[config.mk]
export PLATFORM = asap7
export DESIGN_NAME = fifo_rd_stream
export DESIGN_NICKNAME = d
export VERILOG_FILES = /design/src/rtl/fifo_rd_stream.sv
export SDC_FILE = /design/constraint.sdc
export NUM_CORES = 1
export LEC_CHECK = 0
export BUFFER_PORTS_ARGS = -buffer_cell BUFx3_ASAP7_75t_R
export CORE_ASPECT_RATIO = 0.5
export CORE_MARGIN = 1.5
export CORE_UTILIZATION = 40
export CORNER = TC
export CTS_BUF_LIST = BUFx8_ASAP7_75t_R
export DETAILED_ROUTE_END_ITERATION = 10
export PLACE_DENSITY = 0.58
export SLEW_MARGIN = 20
export SYNTH_ARGS = -nofsm -noshare
export SYNTH_HDL_FRONTEND = slang
export SYNTH_SLANG_ARGS = --single-unit
[constraint.sdc]
# times in ps, capacitances in fF
create_clock -name i_clk -period 388 [get_ports i_clk]
set_input_delay 77.6 -clock i_clk [delete_from_list [all_inputs] [get_ports i_clk]]
set_output_delay 77.6 -clock i_clk [all_outputs]
set_load 1 [all_outputs]
[src/rtl/fifo_rd_stream.sv]
// ---------------------------------------------------------------------------
// fifo_rd_stream
//   Read-side drain engine for a synchronous FIFO operated in read-request
//   mode (read data appears one cycle after the read request). Issues FIFO
//   reads, absorbs the one-cycle read latency in a small skid buffer and
//   presents the words as a valid/ready stream at up to one word per cycle.
//
//   Optional feature: define FIFO_RD_STATS_EN to add the o_wcnt delivered-word
//   counter port. Without it the port and counter do not exist.
//
// Ports
//   i_clk        clock
//   i_srst       synchronous reset, active-high
//   i_en         read enable; 0 stops new FIFO reads (an in-flight word lands)
//   o_fifo_rena  FIFO read request
//   i_fifo_rdat  FIFO read data, valid the cycle after an accepted request
//   i_fifo_empt  FIFO empty flag
//   o_tdat       stream data (registered)
//   o_tval       stream valid
//   i_trdy       stream ready
//   o_bcnt       words held in the skid buffer (0..g_BUF)
//   o_wcnt       words delivered, wraps at 2^32 (FIFO_RD_STATS_EN only)
// ---------------------------------------------------------------------------
module fifo_rd_stream #(
    parameter int g_W   = 72,
    parameter int g_BUF = 2,
    parameter int BW    = $clog2(g_BUF)
) (
    input  logic           i_clk,
    input  logic           i_srst,
    input  logic           i_en,
    output logic           o_fifo_rena,
    input  logic [g_W-1:0] i_fifo_rdat,
    input  logic           i_fifo_empt,
    output logic [g_W-1:0] o_tdat,
    output logic           o_tval,
    input  logic           i_trdy,
    output logic [BW:0]    o_bcnt
`ifdef FIFO_RD_STATS_EN
    ,
    output logic [31:0]    o_wcnt
`endif
);

    localparam logic [BW+1:0] RESV_MAX = (BW+2)'(g_BUF);

    logic [g_W-1:0] mem [g_BUF];

    logic [BW-1:0]  head_reg;
    logic [BW-1:0]  head_next;
    logic [BW-1:0]  tail_reg;
    logic [BW:0]    bcnt_reg;
    logic [BW:0]    bcnt_next;
    logic [BW:0]    left_after_pop;
    logic           rd_pend_reg;
    logic [g_W-1:0] tdat_reg;
    logic [g_W-1:0] tdat_next;
    logic           pop;
    logic           capture;
    logic [BW+1:0]  resv;

    assign pop     = o_tval & i_trdy;
    assign capture = rd_pend_reg;

    // Credits already committed: words buffered plus the word in flight.
    assign resv = {1'b0, bcnt_reg} + {{(BW+1){1'b0}}, rd_pend_reg};

    // A full reservation may still issue when a word leaves this cycle; the
    // new word lands next cycle into the slot freed now.
    assign o_fifo_rena = ~i_srst & i_en & ~i_fifo_empt &
                         ((resv < RESV_MAX) | ((resv == RESV_MAX) & pop));

    always_comb begin
        head_next      = head_reg + BW'(pop);
        left_after_pop = bcnt_reg - (BW+1)'(pop);

        bcnt_next = bcnt_reg;
        if (capture && !pop) begin
            bcnt_next = bcnt_reg + 1'b1;
        end else if (pop && !capture) begin
            bcnt_next = bcnt_reg - 1'b1;
        end

        // The output register always mirrors the next head entry. When the
        // buffer would otherwise be empty, the word being captured right now
        // becomes the head, so bypass the memory for that one case.
        if (capture && (left_after_pop == '0)) begin
            tdat_next = i_fifo_rdat;
        end else begin
            tdat_next = mem[head_next];
        end
    end

    // Buffer storage: no reset needed, occupancy tracking qualifies contents.
    always_ff @(posedge i_clk) begin
        if (capture) begin
            mem[tail_reg] <= i_fifo_rdat;
        end
    end

    always_ff @(posedge i_clk) begin
        if (i_srst) begin
            head_reg    <= '0;
            tail_reg    <= '0;
            bcnt_reg    <= '0;
            rd_pend_reg <= 1'b0;
            tdat_reg    <= '0;
        end else begin
            rd_pend_reg <= o_fifo_rena;
            head_reg    <= head_next;
            bcnt_reg    <= bcnt_next;
            tdat_reg    <= tdat_next;
            if (capture) begin
                tail_reg <= tail_reg + BW'(1);
            end
        end
    end

    assign o_tval = (bcnt_reg != '0);
    assign o_tdat = tdat_reg;
    assign o_bcnt = bcnt_reg;

`ifdef FIFO_RD_STATS_EN
    logic [31:0] wcnt_reg;

    always_ff @(posedge i_clk) begin
        if (i_srst) begin
            wcnt_reg <= '0;
        end else if (pop) begin
            wcnt_reg <= wcnt_reg + 32'd1;
        end
    end

    assign o_wcnt = wcnt_reg;
`endif

endmodule

Yosys cells after proc, flatten, opt, wreduce, memory -nomap -nowiden
Memory sizes are Yosys's and may differ from the RTL's.
Index checks and enable logic that the tools add are counted.
{"block": "word_totals", "register_bits": 77, "ram_bits": 144, "inputBits": 77, "output_inout_bits": 76, "wordCells": 35, "n_memories": 1}
{"block": "classes", "add_sub_neg": 6, "n_lt_le_gt_ge": 1, "n_eq_ne": 1, "muxes": 5, "bitwise_logic": 8, "n_reduce_logical": 8}
{"name": "mem", "depth": 2, "word_bits": 72, "read_ports": 1, "rd_ports_with_merged_regs": 0, "write_ports": 1, "line": "47", "text": "logic [g_W-1:0] mem [g_BUF];"}
{"op": "2-to-1 mux 72 bit", "count": 1}
{"op": "AND 1 bit", "count": 5}
{"op": "2-to-1 mux 2 bit", "count": 2}
{"op": "nonzero test 2 bit", "count": 2}
{"op": "adder 2 x 1 -> 3 bit", "count": 1}
{"op": "== test 3 x 2 -> 1 bit (second input constant)", "count": 1}
{"op": "logical AND 1 bit", "count": 3}
{"op": "less-than comparator 3 x 2 -> 1 bit (second input constant)", "count": 1}
{"op": "adder 2 x 1 -> 2 bit (second input constant)", "count": 1}
{"op": "zero test 1 bit", "count": 2}
{"op": "zero test 2 bit", "count": 1}
{"op": "2-to-1 mux 1 bit", "count": 2}
{"op": "NOT 1 bit", "count": 2}
{"op": "subtractor 2 x 1 -> 2 bit", "count": 1}
{"op": "subtractor 2 x 1 -> 2 bit (second input constant)", "count": 1}
{"op": "adder 1 bit", "count": 1}
{"op": "adder 1 bit (second input constant)", "count": 1}
{"op": "bitwise OR 1 bit", "count": 1}

Depth between registers and ports, before layout
Gate-level depths: netlist of run 1.
{"block": "logic_depth", "depth_word": 6, "ltp_mapped": 8}

Worst setup path after synthesis of run 1
Ideal clock, no wire load.
{"block": "synth_path", "path_type": "register -> register", "startpoint": "register rd_pend_reg, in the netlist capture", "endpoint": "register tail_reg", "setup_ps": 18.2, "t_arrival_ps": 230.3, "t_required_ps": 369.8, "path_slack_ps": 139.5, "path_stages_with_launch": 7, "n_path_buf": 3, "cell_sequence": "DFFHQNx1 INVx1 AND2x2 BUFx3 BUFx2 BUFx2 OA21x2"}
{"item": "start, declared", "line": "55", "text": "logic rd_pend_reg;"}
{"item": "start signal, assigned", "line": "109", "text": "rd_pend_reg <= o_fifo_rena;"}
{"item": "end signal, assigned", "line": "114", "text": "tail_reg <= tail_reg + BW'(1);"}
{"item": "end, declared", "line": "51", "text": "logic [BW-1:0] tail_reg;"}

Worst setup path after layout of run 1
{"block": "layout_path", "startpoint": "register bcnt_reg[0], in the netlist o_bcnt[0]", "endpoint": "output port o_fifo_rena"}
{"block": "layout_via", "elab_chain_len": 5}
{"item": "start, declared", "line": "52", "text": "logic [BW:0] bcnt_reg;"}
{"item": "start signal, assigned", "line": "111", "text": "bcnt_reg <= bcnt_next;"}
{"item": "parallel branches: the longest is 3 deep, another holds adder 2 x 1 -> 3 bit"}
{"item": "bitwise OR 1 bit (*)", "line": "71", "text": "((resv < RESV_MAX) | ((resv == RESV_MAX) & pop));"}
{"item": "AND 1 bit (*)", "line": "70", "text": "assign o_fifo_rena = ~i_srst & i_en & ~i_fifo_empt &"}
{"item": "end, declared", "line": "32", "text": "output logic o_fifo_rena,"}
Every way passes the cells marked *.

==> impl_summary.log, run 1 <==
[metrics] run status: finished, final reports clean
[metrics] register cell area after layout: 64.4 um2
[metrics] count of unique library cells instantiated by Yosys: 23
[metrics] HPWL after detailed placement: roughly 1.5 mm
[metrics] fraction of synthesis flops using an asynchronous set or reset pin: 0%
[metrics] register area share after synthesis: 49.9%
[metrics] area share of the leading cell type in the synthesized netlist: 49.9%
[metrics] Placement Rows: 46
[metrics] Horiz. Die Dim: about 28 um
[metrics] largest net degree at the start of global routing: 146
[metrics] routed length per placed instance: 2.11 um
[metrics] post-synthesis register bit count: 221
[metrics] proportion of layout cells with a drive suffix above 1: 18.5%
[metrics] category of the worst setup path launch point: register
[metrics] starting utilization of the core area: roughly two fifths
[metrics] Detail Route Antenna Nets: 0
[metrics] power density over cell area: roughly 12000 mW/mm2
[metrics] synthesized instance count: ~1000
[metrics] cell type of the slowest stage on the worst timing path: DFFHQNx1
[metrics] clock sink count: 221
[metrics] min-delay src: i_srst
[metrics] # Post-CTS Setup Buffers: 0
[metrics] Final Max Tran Viols: 0
[metrics] cell count after placement: 1175
[metrics] number of resized instances in the post-cts repair step: 0
[metrics] final setup violation count: 0
[metrics] maximum level of the CTS H-tree: 1
[metrics] standard cell core area: roughly 320 um2
[metrics] Reg2Reg Setup Slack: 76 ps
[metrics] weighted congestion at the end of routability-driven global placement: 0.543
[metrics] TritonCTS clock tree: done
[metrics] vias in the first global route: between 8000 and 9000
[metrics] endpoint class of the critical path: output port
[metrics] Yosys Warn Count: 1
[metrics] Top Ports: 153
[metrics] worst r2r dst: mem[0][34]
[metrics] number of nets in the finished design: 1163
[metrics] maximum VDD drop: 2420 uV
[metrics] final worst-path cycle share: about nine tenths
[metrics] Chip Height: 15.7 um
[metrics] top library cells by usage in the layout, fill and taps aside: 221 x DFFHQNx1, 156 x INVx1, 153 x BUFx3
[metrics] leakage power total: 128 nW
[metrics] final hold violations: 0
[metrics] Root Driver: BUFx8
[metrics] peak per-stage delay on the critical path: around 75 ps
[metrics] All-Layer GR Usage: 6.82%
[metrics] data arrival time of the critical path: 279 ps
[metrics] die area: roughly 450 um2
[metrics] number of detailed-route iterations in the first pass: 4
[metrics] global-route wire length before repair: approximately 4.0 mm
[metrics] footprint of the multi-input gates: 50.7 um2
[metrics] Total Neg Setup Slack: 0 ps
[metrics] Antenna Diode Count: 0
[metrics] Port-buffer cells: 152
[metrics] max reg flops: 144
[metrics] dominant cells by area after synthesis: DFFHQNx1 50%, NOR2x1 10%, AO21x1 9.8%
[metrics] worst slew pin tran: 185 ps
[metrics] critical setup path kind: reg2out
[metrics] Endpoint, Worst Hold: head_reg
[metrics] worst min-delay path category: in2reg
[metrics] DRC Markers: 0
[metrics] required arrival time at the worst endpoint: 310 ps
[metrics] vias after detailed routing: between 8000 and 9000
[metrics] maximum net fanout on the critical path: 5
[metrics] Post-CTS Hold Fix Bufs: 0
[metrics] clock buffers created by TritonCTS: 25
[metrics] cell-by-cell trace of the critical path: OR2x2 > AO22x1 > AND4x1 > BUFx3
[metrics] commonest non-fill, non-tap cell in the layout: DFFHQNx1
[metrics] Reg-to-Reg Start: capture
[metrics] peak clock frequency supported by timing: 2810 MHz
[metrics] filler cell count in the final layout: 1646
[metrics] Reg clk slew, reported paths: 15 ps
[metrics] remaining global-route overflow: 0
[metrics] aggregate routed wire length: 2.56 mm
[metrics] netlist area before placement: 129 um2
[metrics] cell accounting for the most synthesized area: DFFHQNx1
[metrics] worst max-slew margin expressed relative to the limit: 42.2%
[metrics] fin crit period: between 300 and 400 ps
[metrics] clock latency of the later-clocked register in the worst-skew pair: slightly above 80 ps
[metrics] iteration-0 DRC count of the detailed router: 218
[metrics] layout overhead on the synthesized area: 13.3%
[metrics] number of violations of the max-capacitance limit: 0
[metrics] Max Buffers Root-to-Sink: 3
[metrics] register bank with the most flops: mem
[metrics] Register-to-Register Path Depth: 5
[metrics] post-synthesis area per instance: 0.132 um2
[metrics] ys flop type: DFFHQNx1
[metrics] final cell count without fillers: 1216
[metrics] hold path depth: 2
[metrics] setup repair after global routing missed its margin: false
[metrics] Clock Skews: 4.38 ps
[metrics] nets in the synthesized netlist: 1053
[metrics] number of vias per cell after detailed routing: 7.05
[through the flow]
step	cell area, um2	power [W]	hold WS (ps)	worst slack [ps]	utilization (%)
after detailed placement	140	0.00130	71.6	91.2	44.4
after global routing	146	0.00186	4.94	19.2	46.4
after floorplan	129	0.00121	70.0	139	-
after global placement	140	0.00129	71.6	91.7	44.4
after CTS	146	0.00181	5.93	28.3	46.4
final	146	0.00180	10.2	31.6	46.4
[metal layers]
metal / wire length [um] / GRT usage, %
M5: 191 / 2.86
M3: 1250 / 14.2
M7: 0 / 0
M4: 142 / 1.70
M2: 981 / 14.4
M6: 0 / 0
[area by class of cell]
type                    count  share of cell area (%)
flip-flops and latches    221                    44.1
multi-input cells         527                    34.7
repair buffers            161                    10.2
inverters                 150                    4.49
clock buffers              33                    3.95
well taps                 116                    2.31
clock inverters             8                   0.299
[worst max-delay path: cells and delay by family, from the launching register on]
| kind | cells | cell delay, ps |
|---|---|---|
| AOI/OAI and AO/OA | 1 | 34 |
| buffers and inverters | 1 | 18 |
| DFF | 1 | 75 |
| and+or+nand+nor | 2 | 71 |
[synthesized netlist by cell type (2+ instances only)]
| cell type | number |
|---|---|
| INVx1 | 150 |
| AO21x1 | 145 |
| AO32x1 | 72 |
| OR3x1 | 73 |
| BUFx6f | 7 |
| OA21x2 | 2 |
| DFFHQNx1 | 221 |
| AND4x1 | 2 |
| BUFx12f | 6 |
| NOR2x1 | 148 |
| OAI21x1 | 72 |
| BUFx3 | 5 |
| NAND2x1 | 2 |
| BUFx2 | 60 |
| AND2x2 | 3 |
[worst max-delay path by stage]
stage               slack, ps  depth (start not counted)     endpoint      start
floorplan                 139                          6     tail_reg    capture
global placement           92                          6   o_tdat[29]     i_trdy
detailed placement         91                          6   o_tdat[42]     i_trdy
CTS                        28                          4  o_fifo_rena  o_bcnt[0]
global route               19                          4  o_fifo_rena  o_bcnt[0]
finish                     32                          4  o_fifo_rena  o_bcnt[0]
[power breakdown]
group	internal, W	switching (W)
Combinational	0.000197	0.000137
Clock	0.000292	0.000235
Sequential	0.000862	0.0000784
Total	0.00135	0.000450
[kinds of logic (layout without fill, tap and decap cells)]
kind of cell / Yosys count / after routing / synth area share, %
xor gates and xnor gates: 1 / 1 / 0.124
buffers and inverters: 228 / 352 / 10.8
DFF: 221 / 221 / 49.9
AOI/OAI and AO/OA: 293 / 293 / 23.2
and+or+nand+nor: 233 / 233 / 16.0
No activity file was read; power rests on OpenSTA's default activity.
==> inputs of run 2 (changes only) <==
--- a/config.mk
+++ b/config.mk
@@ -13,7 +13,7 @@
 export CTS_BUF_LIST = BUFx8_ASAP7_75t_R
 export DETAILED_ROUTE_END_ITERATION = 10
 export PLACE_DENSITY = 0.58
-export SLEW_MARGIN = 20
+export SLEW_MARGIN = 10
 export SYNTH_ARGS = -nofsm -noshare
 export SYNTH_HDL_FRONTEND = slang
 export SYNTH_SLANG_ARGS = --single-unit
==> constraint.sdc (replaced) <==
# times in ps, capacitances in fF
create_clock -name i_clk -period 380 [get_ports i_clk]
set_input_delay 76 -clock i_clk [delete_from_list [all_inputs] [get_ports i_clk]]
set_output_delay 76 -clock i_clk [all_outputs]
set_load 1 [all_outputs]
==> impl_summary.log, run 2 (synthesized netlist as in run 1, its figures left out) <==
[metrics] net switching component of the power: 0.000456 W
[metrics] register cell area after layout: 64.4 um2
[metrics] Chip Height: 15.7 um
[metrics] starting utilization of the core area: 41.0%
[metrics] TritonCTS clock tree: done
[metrics] iteration-0 DRC count of the detailed router: 220
[metrics] Total Neg Setup Slack: 0 ps
[metrics] number of resized instances in the post-cts repair step: 0
[metrics] filler cell count in the final layout: 1631
[metrics] top library cells by usage in the layout, fill and taps aside: 221 x DFFHQNx1, 161 x INVx1, 157 x BUFx3
[metrics] weighted congestion at the end of routability-driven global placement: approximately 0.55
[metrics] Max Buffers Root-to-Sink: 3
[metrics] maximum VDD drop: 2530 uV
[metrics] setup repair after global routing missed its margin: false
[metrics] Endpoint, Worst Hold: head_reg
[metrics] Reg-to-Reg Start: o_bcnt[1]
[metrics] Detail Route M4 WL: 153 um
[metrics] maximum level of the CTS H-tree: 1
[metrics] vias in the first global route: 8127
[metrics] remaining global-route overflow: 0
[metrics] die area: 446 um2
[metrics] final hold violations: 0
[metrics] number of nets in the finished design: 1166
[metrics] HPWL after detailed placement: 1.56 mm
[metrics] register bank with the most flops: mem
[metrics] routed length per placed instance: ~2.1 um
[metrics] All-Layer GR Usage: 6.88%
[metrics] Reg2Reg Setup Slack: 6 ps
[metrics] Antenna Diode Count: 0
[metrics] # Post-CTS Setup Buffers: 0
[metrics] clock sink count: 221
[metrics] Root Driver: BUFx8
[metrics] required arrival time at the worst endpoint: about 460 ps
[metrics] violated checks: slew limit
[metrics] layout overhead on the synthesized area: 12.5%
[metrics] worst min-delay path category: in2reg
[metrics] Top Ports: 153
[metrics] category of the worst setup path launch point: register
[metrics] run status: finished with violations
[metrics] Internal Power: around 0.0013 W
[metrics] footprint of the multi-input gates: slightly above 50 um2
[metrics] critical setup path kind: reg2reg
[metrics] number of vias per cell after detailed routing: ~7
[metrics] power density over cell area: approximately 12000 mW/mm2
[metrics] global-route wire length before repair: 4.08 mm
[metrics] Detail Route Antenna Nets: 0
[metrics] final cell count without fillers: 1219
[metrics] Register-to-Register Path Depth: 5
[metrics] commonest non-fill, non-tap cell in the layout: DFFHQNx1
[metrics] aggregate routed wire length: 2.59 mm
[metrics] Final Max Tran Viols: 48
[metrics] number of violations of the max-capacitance limit: 0
[metrics] peak clock frequency supported by timing: 2670 MHz
[metrics] wire length the detailed router placed on M2: 994 um
[metrics] Post-CTS Hold Fix Bufs: 0
[metrics] fin crit period: 374 ps
[metrics] hold path depth: 2
[metrics] data arrival time of the critical path: approximately 450 ps
[metrics] switching fraction of total power: 25.5%
[metrics] final worst-path cycle share: between 90 and 100%
[metrics] leakage power total: 126 nW
[metrics] M3 wire length: 1.26 mm
[metrics] Port-buffer cells: roughly 150
[metrics] Horiz. Die Dim: 28.4 um
[metrics] clock network fraction of design power: 27.1%
[metrics] worst slew pin tran: 374 ps
[metrics] largest net degree at the start of global routing: 115
[metrics] clock latency of the later-clocked register in the worst-skew pair: between 80 and 90 ps
[metrics] vias after detailed routing: 8603
[metrics] DRC Markers: 0
[metrics] Clock Skews: about 5 ps
[metrics] number of detailed-route iterations in the first pass: 4
[metrics] worst max-slew margin expressed relative to the limit: -16.7%
[metrics] part of the total power dissipated in sequential elements: 53.8%
[metrics] maximum net fanout on the critical path: 81
[metrics] Reg clk slew, reported paths: 15 ps
[metrics] endpoint class of the critical path: register
[metrics] cell count after placement: between 1000 and 1500
[metrics] max reg flops: between 100 and 150
[metrics] final setup violation count: 0
[metrics] standard cell core area: 315 um2
[metrics] proportion of layout cells with a drive suffix above 1: 18.3%
[metrics] Logic pwr share: 19.1%
[metrics] worst r2r dst: o_tdat[71]
[metrics] post-route worst hold slack: 6.87 ps
[metrics] clock buffers created by TritonCTS: 25
[metrics] Placement Rows: 46
[metrics] min-delay src: i_srst
## run 2: cell count changes in the layout (fill, tap and decap cells not counted)
cell / before / now
BUFx8: 33 / 27
INVx1: 156 / 161
BUFx3: 153 / 157
BUFx10: 2 / 1
BUFx24: 1 / 0
BUFx6f: 5 / 6
INVx2: 1 / 2
INVx3: 0 / 1
INVx6: 1 / 0
## run 2: stage by stage
stage	cell area [um2]	utilization (%)	setup slack, ps	power, W
detailed placement	140	44.4	86.9	0.00133
global route	145	46.1	13.6	0.00185
floorplan	129	-	131	0.00123
finish	145	46.1	5.52	0.00179
CTS	145	46.1	23.5	0.00180
global placement	140	44.4	92.5	0.00132
## run 2: worst max path at each step
stage               slack [ps]           to       from
floorplan                  131     tail_reg    capture
global placement            92   o_tdat[53]  o_bcnt[1]
detailed placement          87   o_tdat[54]  o_bcnt[1]
CTS                         24  o_fifo_rena  o_bcnt[0]
global route                14  o_fifo_rena  o_bcnt[0]
finish                       6   o_tdat[71]  o_bcnt[1]
## run 2: metal layers
layer / up-vias / track usage, % / share of wire [%]
M1: 3456 / - / -
M2: 4573 / 14.8 / 38
M3: 411 / 14.2 / 49
M4: 163 / 1.77 / 5.9
M5: 0 / 2.71 / 7.0
M6: 0 / 0 / 0
M7: - / 0 / 0
## run 2: area by class of cell
| type | count | area share (%) |
|---|---|---|
| clock buffer | 27 | 3.25 |
| tap | 116 | 2.33 |
| inverter | 150 | 4.52 |
| sequential | 221 | 44.4 |
| multi-input combinational | 527 | 34.9 |
| timing repair buffer | 164 | 10.2 |
| clock inverter | 14 | 0.462 |
## run 2: worst max-delay path, stage by stage (launching register included)
cell      delay (ps)
DFFHQNx1          77
NAND2x2           28
AOI21x1           18
BUFx6f            30
OR3x1             71
AO32x1            33
## run 2: power by group through the flow
stage	Clock [W]	Sequential [W]	Combinational, W
after CTS	0.000492	0.000962	0.000343
after global placement	0	0.000983	0.000338
after global routing	0.000517	0.000967	0.000361
after detailed placement	0	0.000984	0.000341
final	0.000483	0.000962	0.000341
after floorplan	0	0.000977	0.000256
